**src/rtl/rename_regfile_pkg.sv**
```systemverilog
// Shared defaults and typedefs for the rename register file and its read ports.
package rename_pkg;

  localparam int RF_NUM_REGS  = 32;
  localparam int RF_XLEN      = 32;
  localparam int RF_ROB_IDX_W = 4;

  typedef logic [$clog2(RF_NUM_REGS)-1:0] reg_addr_t;
  typedef logic [RF_ROB_IDX_W-1:0]        rob_tag_t;
  typedef logic [RF_XLEN-1:0]             xlen_t;

endpackage

```
**src/rtl/rename_regfile_rf_read_port.sv**
```systemverilog
// One combinational read port: address mux, x0 override and, when
// RENAME_RF_COMMIT_BYPASS_EN is defined, a same-cycle commit bypass.
module rf_read_port
  import rename_pkg::*;
#(
  parameter int NUM_REGS  = RF_NUM_REGS,
  parameter int XLEN      = RF_XLEN,
  parameter int ROB_IDX_W = RF_ROB_IDX_W,
  localparam int ADDR_W   = $clog2(NUM_REGS)
) (
  input  logic [ADDR_W-1:0]                   addr,
  input  logic [NUM_REGS-1:0][XLEN-1:0]       rf_val,
  input  logic [NUM_REGS-1:0]                 rf_busy,
  input  logic [NUM_REGS-1:0][ROB_IDX_W-1:0]  rf_tag,
`ifdef RENAME_RF_COMMIT_BYPASS_EN
  input  logic                                commit_en,
  input  logic [ADDR_W-1:0]                   commit_rd,
  input  logic [ROB_IDX_W-1:0]                commit_tag,
  input  logic [XLEN-1:0]                     commit_val,
`endif
  output logic                                ready,
  output logic [XLEN-1:0]                     val,
  output logic [ROB_IDX_W-1:0]                tag
);

  always_comb begin
    ready = 1'b1;
    val   = '0;
    tag   = '0;
    if (addr != '0) begin
      ready = !rf_busy[addr];
      val   = rf_val[addr];
      tag   = rf_busy[addr] ? rf_tag[addr] : '0;
`ifdef RENAME_RF_COMMIT_BYPASS_EN
      // Only the commit that retires the current rename may be forwarded.
      if (commit_en && (commit_rd == addr) && rf_busy[addr] &&
          (rf_tag[addr] == commit_tag)) begin
        ready = 1'b1;
        val   = commit_val;
        tag   = '0;
      end
`endif
    end
  end

endmodule

```
**src/rtl/rename_regfile.sv**
```systemverilog
// Architectural register file with per-register rename tags, x0 hardwired,
// flush on mispredict; optional commit bypass via RENAME_RF_COMMIT_BYPASS_EN.
module rename_regfile
  import rename_pkg::*;
#(
  parameter int NUM_REGS  = RF_NUM_REGS,
  parameter int XLEN      = RF_XLEN,
  parameter int ROB_IDX_W = RF_ROB_IDX_W,
  parameter int NUM_RD    = 2,
  localparam int ADDR_W   = $clog2(NUM_REGS)
) (
  input  logic                          clk,
  input  logic                          rst,
  input  logic                          rdy,
  input  logic                          flush,
  input  logic [NUM_RD*ADDR_W-1:0]      rs_addr,
  output logic [NUM_RD-1:0]             rs_ready,
  output logic [NUM_RD*XLEN-1:0]        rs_val,
  output logic [NUM_RD*ROB_IDX_W-1:0]   rs_tag,
  input  logic                          issue_en,
  input  logic [ADDR_W-1:0]             issue_rd,
  input  logic [ROB_IDX_W-1:0]          issue_tag,
  input  logic                          commit_en,
  input  logic [ADDR_W-1:0]             commit_rd,
  input  logic [ROB_IDX_W-1:0]          commit_tag,
  input  logic [XLEN-1:0]               commit_val
);

  logic [NUM_REGS-1:0][XLEN-1:0]      val_q, val_d;
  logic [NUM_REGS-1:0]                busy_q, busy_d;
  logic [NUM_REGS-1:0][ROB_IDX_W-1:0] tag_q, tag_d;

  // Commit is evaluated first so a same-register issue overrides busy/tag.
  always_comb begin
    val_d  = val_q;
    busy_d = busy_q;
    tag_d  = tag_q;
    if (rdy) begin
      if (commit_en && (commit_rd != '0)) begin
        val_d[commit_rd] = commit_val;
        if (busy_q[commit_rd] && (tag_q[commit_rd] == commit_tag)) begin
          busy_d[commit_rd] = 1'b0;
        end
      end
      if (flush) begin
        busy_d = '0;
        tag_d  = '0;
      end else if (issue_en && (issue_rd != '0)) begin
        busy_d[issue_rd] = 1'b1;
        tag_d[issue_rd]  = issue_tag;
      end
    end
  end

  always_ff @(posedge clk or negedge rst) begin
    if (!rst) begin
      val_q  <= '0;
      busy_q <= '0;
      tag_q  <= '0;
    end else begin
      val_q  <= val_d;
      busy_q <= busy_d;
      tag_q  <= tag_d;
    end
  end

  for (genvar p = 0; p < NUM_RD; p++) begin : g_rd
    rf_read_port #(
      .NUM_REGS  (NUM_REGS),
      .XLEN      (XLEN),
      .ROB_IDX_W (ROB_IDX_W)
    ) u_port (
      .addr       (rs_addr[p*ADDR_W +: ADDR_W]),
      .rf_val     (val_q),
      .rf_busy    (busy_q),
      .rf_tag     (tag_q),
`ifdef RENAME_RF_COMMIT_BYPASS_EN
      .commit_en  (commit_en),
      .commit_rd  (commit_rd),
      .commit_tag (commit_tag),
      .commit_val (commit_val),
`endif
      .ready      (rs_ready[p]),
      .val        (rs_val[p*XLEN +: XLEN]),
      .tag        (rs_tag[p*ROB_IDX_W +: ROB_IDX_W])
    );
  end

endmodule
```
**config.mk**
```make
export PLATFORM = ihp-sg13g2
export DESIGN_NAME = rename_regfile
export DESIGN_NICKNAME = d
export VERILOG_FILES = /design/src/rtl/rename_regfile_pkg.sv /design/src/rtl/rename_regfile_rf_read_port.sv /design/src/rtl/rename_regfile.sv
export SDC_FILE = /design/constraint.sdc
export NUM_CORES = 2
export LEC_CHECK = 0
export BUFFER_PORTS_ARGS = -buffer_cell sg13g2_buf_2
export CORE_MARGIN = 20
export CORE_UTILIZATION = 35
export DETAILED_ROUTE_END_ITERATION = 10
export HOLD_SLACK_MARGIN = 0.08
export SLEW_MARGIN = 10
export SYNTH_ARGS = -nofsm -noshare
export SYNTH_HDL_FRONTEND = slang
export SYNTH_SLANG_ARGS = --single-unit
```
**constraint.sdc**
```tcl
create_clock -name clk -period 1.5 [get_ports clk]
set_input_delay 0.075 -clock clk [delete_from_list [all_inputs] [get_ports clk]]
set_output_delay 0.075 -clock clk [all_outputs]
set_load 0.05 [all_outputs]
```
# ---- After elaboration in Yosys (flattened, before gate mapping)
# Index checks and enable logic that the tools add are counted.
dict set report word_totals {
  reg_bits 1184
}
dict set report classes {
  order_cmp 6
  n_eq_ne 1
  n_mux 41
  n_bitwise 3
  n_reduce_logical 14
}
# op count
set ops {}
lappend ops {{1024-bit bitwise mux} 1}
lappend ops {{32-bit binary-select mux with 5-bit select} 2}
lappend ops {{32-bit two-way mux} 10}
lappend ops {{128-bit two-way mux} 2}
lappend ops {{32-bit demux with 5-bit select} 1}
lappend ops {{128-bit bitwise mux} 1}
lappend ops {{4-bit binary-select mux with 5-bit select} 3}
lappend ops {{32-bit AND} 1}
lappend ops {{4-bit two-way mux} 8}
lappend ops {{32-bit NOT} 1}
lappend ops {{32-bit OR} 1}
lappend ops {{5-bit by 6-bit < comparator with 1-bit output, second input constant} 4}
lappend ops {{4-bit demux with 5-bit select} 1}
lappend ops {{5-bit nonzero test} 4}
lappend ops {{1-bit binary-select mux with 5-bit select} 3}
lappend ops {{1-bit demux with 5-bit select} 2}
lappend ops {{5-bit by 1-bit >= comparator with 1-bit output, second input constant} 2}
lappend ops {{1-bit two-way mux} 7}
lappend ops {{1-bit logical AND} 5}
lappend ops {{4-bit equality test} 1}
lappend ops {{2-bit AND reduction} 2}
lappend ops {{1-bit logical NOT} 2}
lappend ops {{2-bit nonzero test} 1}

# ---- Longest topological paths before layout
dict set report depth {
  depth_word 12
  ltp_mapped 14
  depth_no_buf 8
}

# ---- Modules after synthesis
# From an unflattened synthesis, not the netlist that was laid out.
dict set report hier_totals {
  hier_cells 4556
  area_unflattened_um2 119442.3
}
# module n_inst cells_per_inst area_each_um2 seq_area_each_um2
set by_module_without_submodules {}
lappend by_module_without_submodules {rename_regfile 1 3254 85190.5 56435.1}
lappend by_module_without_submodules {rf_read_port 2 651 17125.9 0.0}

# ---- Worst setup path before layout
# OpenSTA, ideal clock, no wires.
dict set report synth_path {
  path_kind {input to output}
  from {in rs_addr[2]}
  to {out rs_tag[0]}
  arrival_time_ns 1.750
  required_time_ns 1.425
  setup_slack_ns -0.325
  path_stages 7
  n_path_buf 3
  cell_sequence {buf_4 buf_2 buf_1 mux4_1 mux2_1 nor2_1 nor4_1}
}
dict set report synth_between {
  elab_chain_cells 4
  elab_cells_between_ends 7
}
# item line_no
set synth_rtl {}
lappend synth_rtl {{from (decl)} rename_regfile.sv:16} ;# input logic [NUM_RD*ADDR_W-1:0] rs_addr,
lappend synth_rtl {{4-bit binary-select mux with 5-bit select / 1-bit binary-select mux with 5-bit select (equally long branches)} rename_regfile_rf_read_port.sv:33} ;# tag = rf_busy[addr] ? rf_tag[addr] : '0;
lappend synth_rtl {{4-bit two-way mux (implied by the code) / 1-bit two-way mux (equally long branches)} rename_regfile_rf_read_port.sv:33}
lappend synth_rtl {{4-bit two-way mux} rename_regfile_rf_read_port.sv:33}
lappend synth_rtl {{4-bit two-way mux (*)} rename_regfile_rf_read_port.sv:30} ;# if (addr != '0) begin
lappend synth_rtl {{to (decl)} rename_regfile.sv:19} ;# output logic [NUM_RD*ROB_IDX_W-1:0] rs_tag,
# Mark *: on every way between the ends. The rest lies on a longest branch, timed or not. The select of a mux whose other input is x is not followed.

# ---- Worst setup path in the final report
dict set report layout_path {
  from {reg tag_q[79] (netlist bit)}
  to {out rs_tag[3]}
}
dict set report layout_between {
  elab_chain_cells 4
}
# item line_no
set layout_rtl {}
lappend layout_rtl {{from (decl)} rename_regfile.sv:31} ;# logic [NUM_REGS-1:0][ROB_IDX_W-1:0] tag_q, tag_d;
lappend layout_rtl {{from (signal assigned)} rename_regfile.sv:63} ;# tag_q <= tag_d;
lappend layout_rtl {{4-bit binary-select mux with 5-bit select} rename_regfile_rf_read_port.sv:33}
lappend layout_rtl {{4-bit two-way mux (implied by the code)} rename_regfile_rf_read_port.sv:33}
lappend layout_rtl {{4-bit two-way mux} rename_regfile_rf_read_port.sv:33}
lappend layout_rtl {{4-bit two-way mux} rename_regfile_rf_read_port.sv:30}
# Every way passes these cells. The select of a mux whose other input is x is not followed.

==> metrics.csv <==
stage,metric,value,unit
global_route,grt_max_degree,17,
power,peakVddDrop,16200,uV
drt,routed_wl,315000,um
setup_path,endpoint_kind,output port,
yosys,synth_warnings,1,
clock_network,cts_root_buf,buf_16,
clock_network,cts_inserted_buffers,193,
drt,drt_iter0_drc,2921,
yosys,netlist_area,116000,um^2
yosys,avgSynthCellArea,24.9,um^2
timing,setup_violations,62,
global_route,grt_overflow,0,
yosys,yosys_register_bits,1152,
outcome,status,finished with violations,
setup_path,crit_arrival,1.65,ns
drt,routed-wl-metal3,147000,um
drt,drc,0,
timing,slew_viol_final,0,
setup_path,crit_end,rs_tag[3],
timing,drv_fanout,1,
yosys,synth_xor_area_share,0.0501,%
drt,ant_nets,0,
floorplan,coreArea,328000,um^2
yosys,yosysSeqAreaShare,48.7,%
finish,syn_to_final_growth,25.7,%
setup_path,r2r_setup_slack,-0.18,ns
timing,whs,0.159,ns
yosys,synth_cells,4646,
setup_path,rr_endpoint,busy_q[1],
clock_network,clkTransAtPathRegs,0.03,ns
setup_path,cp.required,1.42,ns
floorplan,tap_cells,0,
global_route,grt_pass1_vias,48800,
setup_path,startpoint,tag_q[79],
floorplan,initial_core_util,35.3,%
finish,post-route-util,44.4,%
floorplan,rows,151,
global_route,track_usage,10.4,%
global_route,antenna_found_initial,0,
flow_run,cap_violations,0,
timing,worstMarginPinSlew,0.371,ns
timing,worst_slack,-0.222,ns
clock_network,cts_buffer_depth,4,
clock_network,cts_sinks,1152,
drt,firstDrtPassIters,5,
timing,skew,0.0146,ns
drt,via_per_inst,7.72,
drt,wire_per_inst,51.9,um
floorplan,die_w,615,um
placed_design,postPlaceCellArea,131000,um^2
timing,finalHoldViolCount,0,
setup_path,critical_path_class,reg2out,
timing,finalCritPeriodShare,115,%
yosys,muxShareOfSynthArea,37.8,%
yosys,synth_comb_area_leader,multiplexers,
timing,rsz0062_at_grt,yes,
power,leakage,12800,nW
yosys,synth_compound_area_share,4.43,%
setup_path,r2r_start,tag_q[79],
clock_network,clk_latency,0.44,ns
drt,vias,46900,
global_route,grt_pass1_wl,442000,um
clock_network,cts_tree,done,
drt,route.metal4.wl,13900,um
min_path,hold_path.class,in2reg,
drt,wl_metal2,155000,um
outcome,violations,"max-fanout violations, negative setup slack",
clock_network,h-tree-depth,5,
finish,layout-drive-gt1-share,25.2,%
timing,max_freq,581,MHz
setup_path,start_kind,flop,
power,power_density,616,nW/um^2
yosys,syn_nets,4712,
finish,antennaDiodeCount,0,
floorplan,die-area,379000,um^2
finish,final_area,146000,um^2
setup_path,worstPathMaxFanout,3,
placed_design,gp_congestion,0.517,
floorplan,ios,140,
finish,final_cell_count_no_fill,6074,
placed_design,port_buffers,139,
timing,max-slew-margin-rel,85.2,%
placed_design,placed_cells,5662,
yosys,synth.distinct_cells,30,
timing,min_period,1.72,ns
floorplan,die_y,615,um
setup_path,reg2regPathDepth,11,
finish,nets,6126,
finish,fill_cells,17900,
placed_design,dp_hpwl,238000,um
yosys,synth-simple-area-share,3.94,%
-- cells in the final DEF (no fill, tap or decap), drive strengths merged, types with 12 or more instances in the layout --
cell            n
buf          1941
mux2         1227
dfrbpq       1152
mux4          566
o21ai         196
nand2         193
nor2          151
a221oi        140
inv           101
a21oi          79
nand3          73
dlygate4sd3    59
and2           55
a22oi          49
nor2b          32
nand4          18
nand2b         12
-- through the flow --
stage	power (mW)	setup WS (ns)	TNS, ns
after floorplan	54.5	-0.0151	-0.256
final	89.8	-0.222	-5.73
after CTS	89.3	-0.308	-11.44
after global routing	91.7	-0.456	-20.63
after detailed placement	58.3	-0.374	-194.04
after global placement	58.1	-0.423	-188.50
-- flip-flops by register name (all words and copies together) (netlist names) --
register  flops
val_q       992
tag_q       128
busy_q       32
-- how the worst min path moves through the flow --
stage | startpoint | end | slack (ns) | depth (start not counted)
after detailed placement | commit_val[17] | val_q[433] | 0.28 | 2
final | commit_tag[3] | busy_q[4] | 0.16 | 6
after floorplan | rst | busy_q[0] | 0.17 | 0
after global placement | commit_val[17] | val_q[433] | 0.27 | 2
after CTS | commit_tag[3] | busy_q[4] | 0.09 | 6
after global routing | commit_tag[0] | busy_q[4] | 0.08 | 6
-- metal layers --
layer / track usage, % / vias to the layer above / share of wire (%)
Metal1: - / 22000 / -
Metal2: 23.9 / 23300 / 49
Metal3: 17.6 / 1569 / 47
Metal4: 0.517 / 14 / 4.4
Metal5: 0 / - / 0.050
-- cell families after synthesis --
| logic type | after synthesis |
|---|---|
| compound gates | 467 |
| xor+xnor | 4 |
| buf+inv | 673 |
| flops | 1152 |
| mux | 1793 |
| simple gates | 557 |
-- layout make-up --
class | instances | area [um^2] | area share (%)
Sequential cell | 1152 | 57000 | 39.1
Multi-Input combinational cell | 2821 | 54000 | 37.1
Timing Repair Buffer | 1791 | 24600 | 16.9
Inverter | 101 | 552 | 0.379
Clock buffer | 209 | 9480 | 6.51
-- synthesized netlist by cell type, drive strengths merged --
cell / number / area share [%]
dfrbpq: 1152 / 49
mux4: 566 / 19
xor2: 4 / 0.050
or3: 1 / 0.011
nor2: 151 / 0.95
and2: 55 / 0.43
nor3: 8 / 0.069
a21oi: 79 / 0.65
and3: 3 / 0.033
a221oi: 140 / 1.8
buf: 572 / 4.6
or2: 3 / 0.023
a22oi: 49 / 0.46
nor4: 8 / 0.13
nand3: 73 / 0.57
a21o: 3 / 0.033
inv: 101 / 0.47
mux2: 1227 / 19
nand2b: 12 / 0.094
nor2b: 32 / 0.25
o21ai: 196 / 1.5
nand2: 193 / 1.2
nand4: 18 / 0.17
-- worst max-delay path, stage by stage, from the launching register on --
cell      delay, ns
dfrbpq_2       0.19
buf_8          0.08
and2_1         0.08
a21oi_2        0.07
o21ai_1        0.06
a21o_1         0.11
a221oi_1       0.08
buf_2          0.12
nor2_1         0.04
o21ai_1        0.17
nor2_2         0.10
buf_8          0.11
-- report_power, final --
part	internal, mW	switching, mW	total (mW)
Combinational	6.57	4.42	11.0
Sequential	46.5	1.82	48.3
Clock	20.3	10.2	30.5
-- what timing repair did --
item / in CTS / in global routing
resized for setup: 523 / 139
setup endpoints to repair: 105 / 119
setup buffers: 93 / 59
pin swaps: 118 / 65
hold buffers: 51 / 8
endpoints found under the hold margin: 837 / 16
Power figures use the tool's default switching activity.
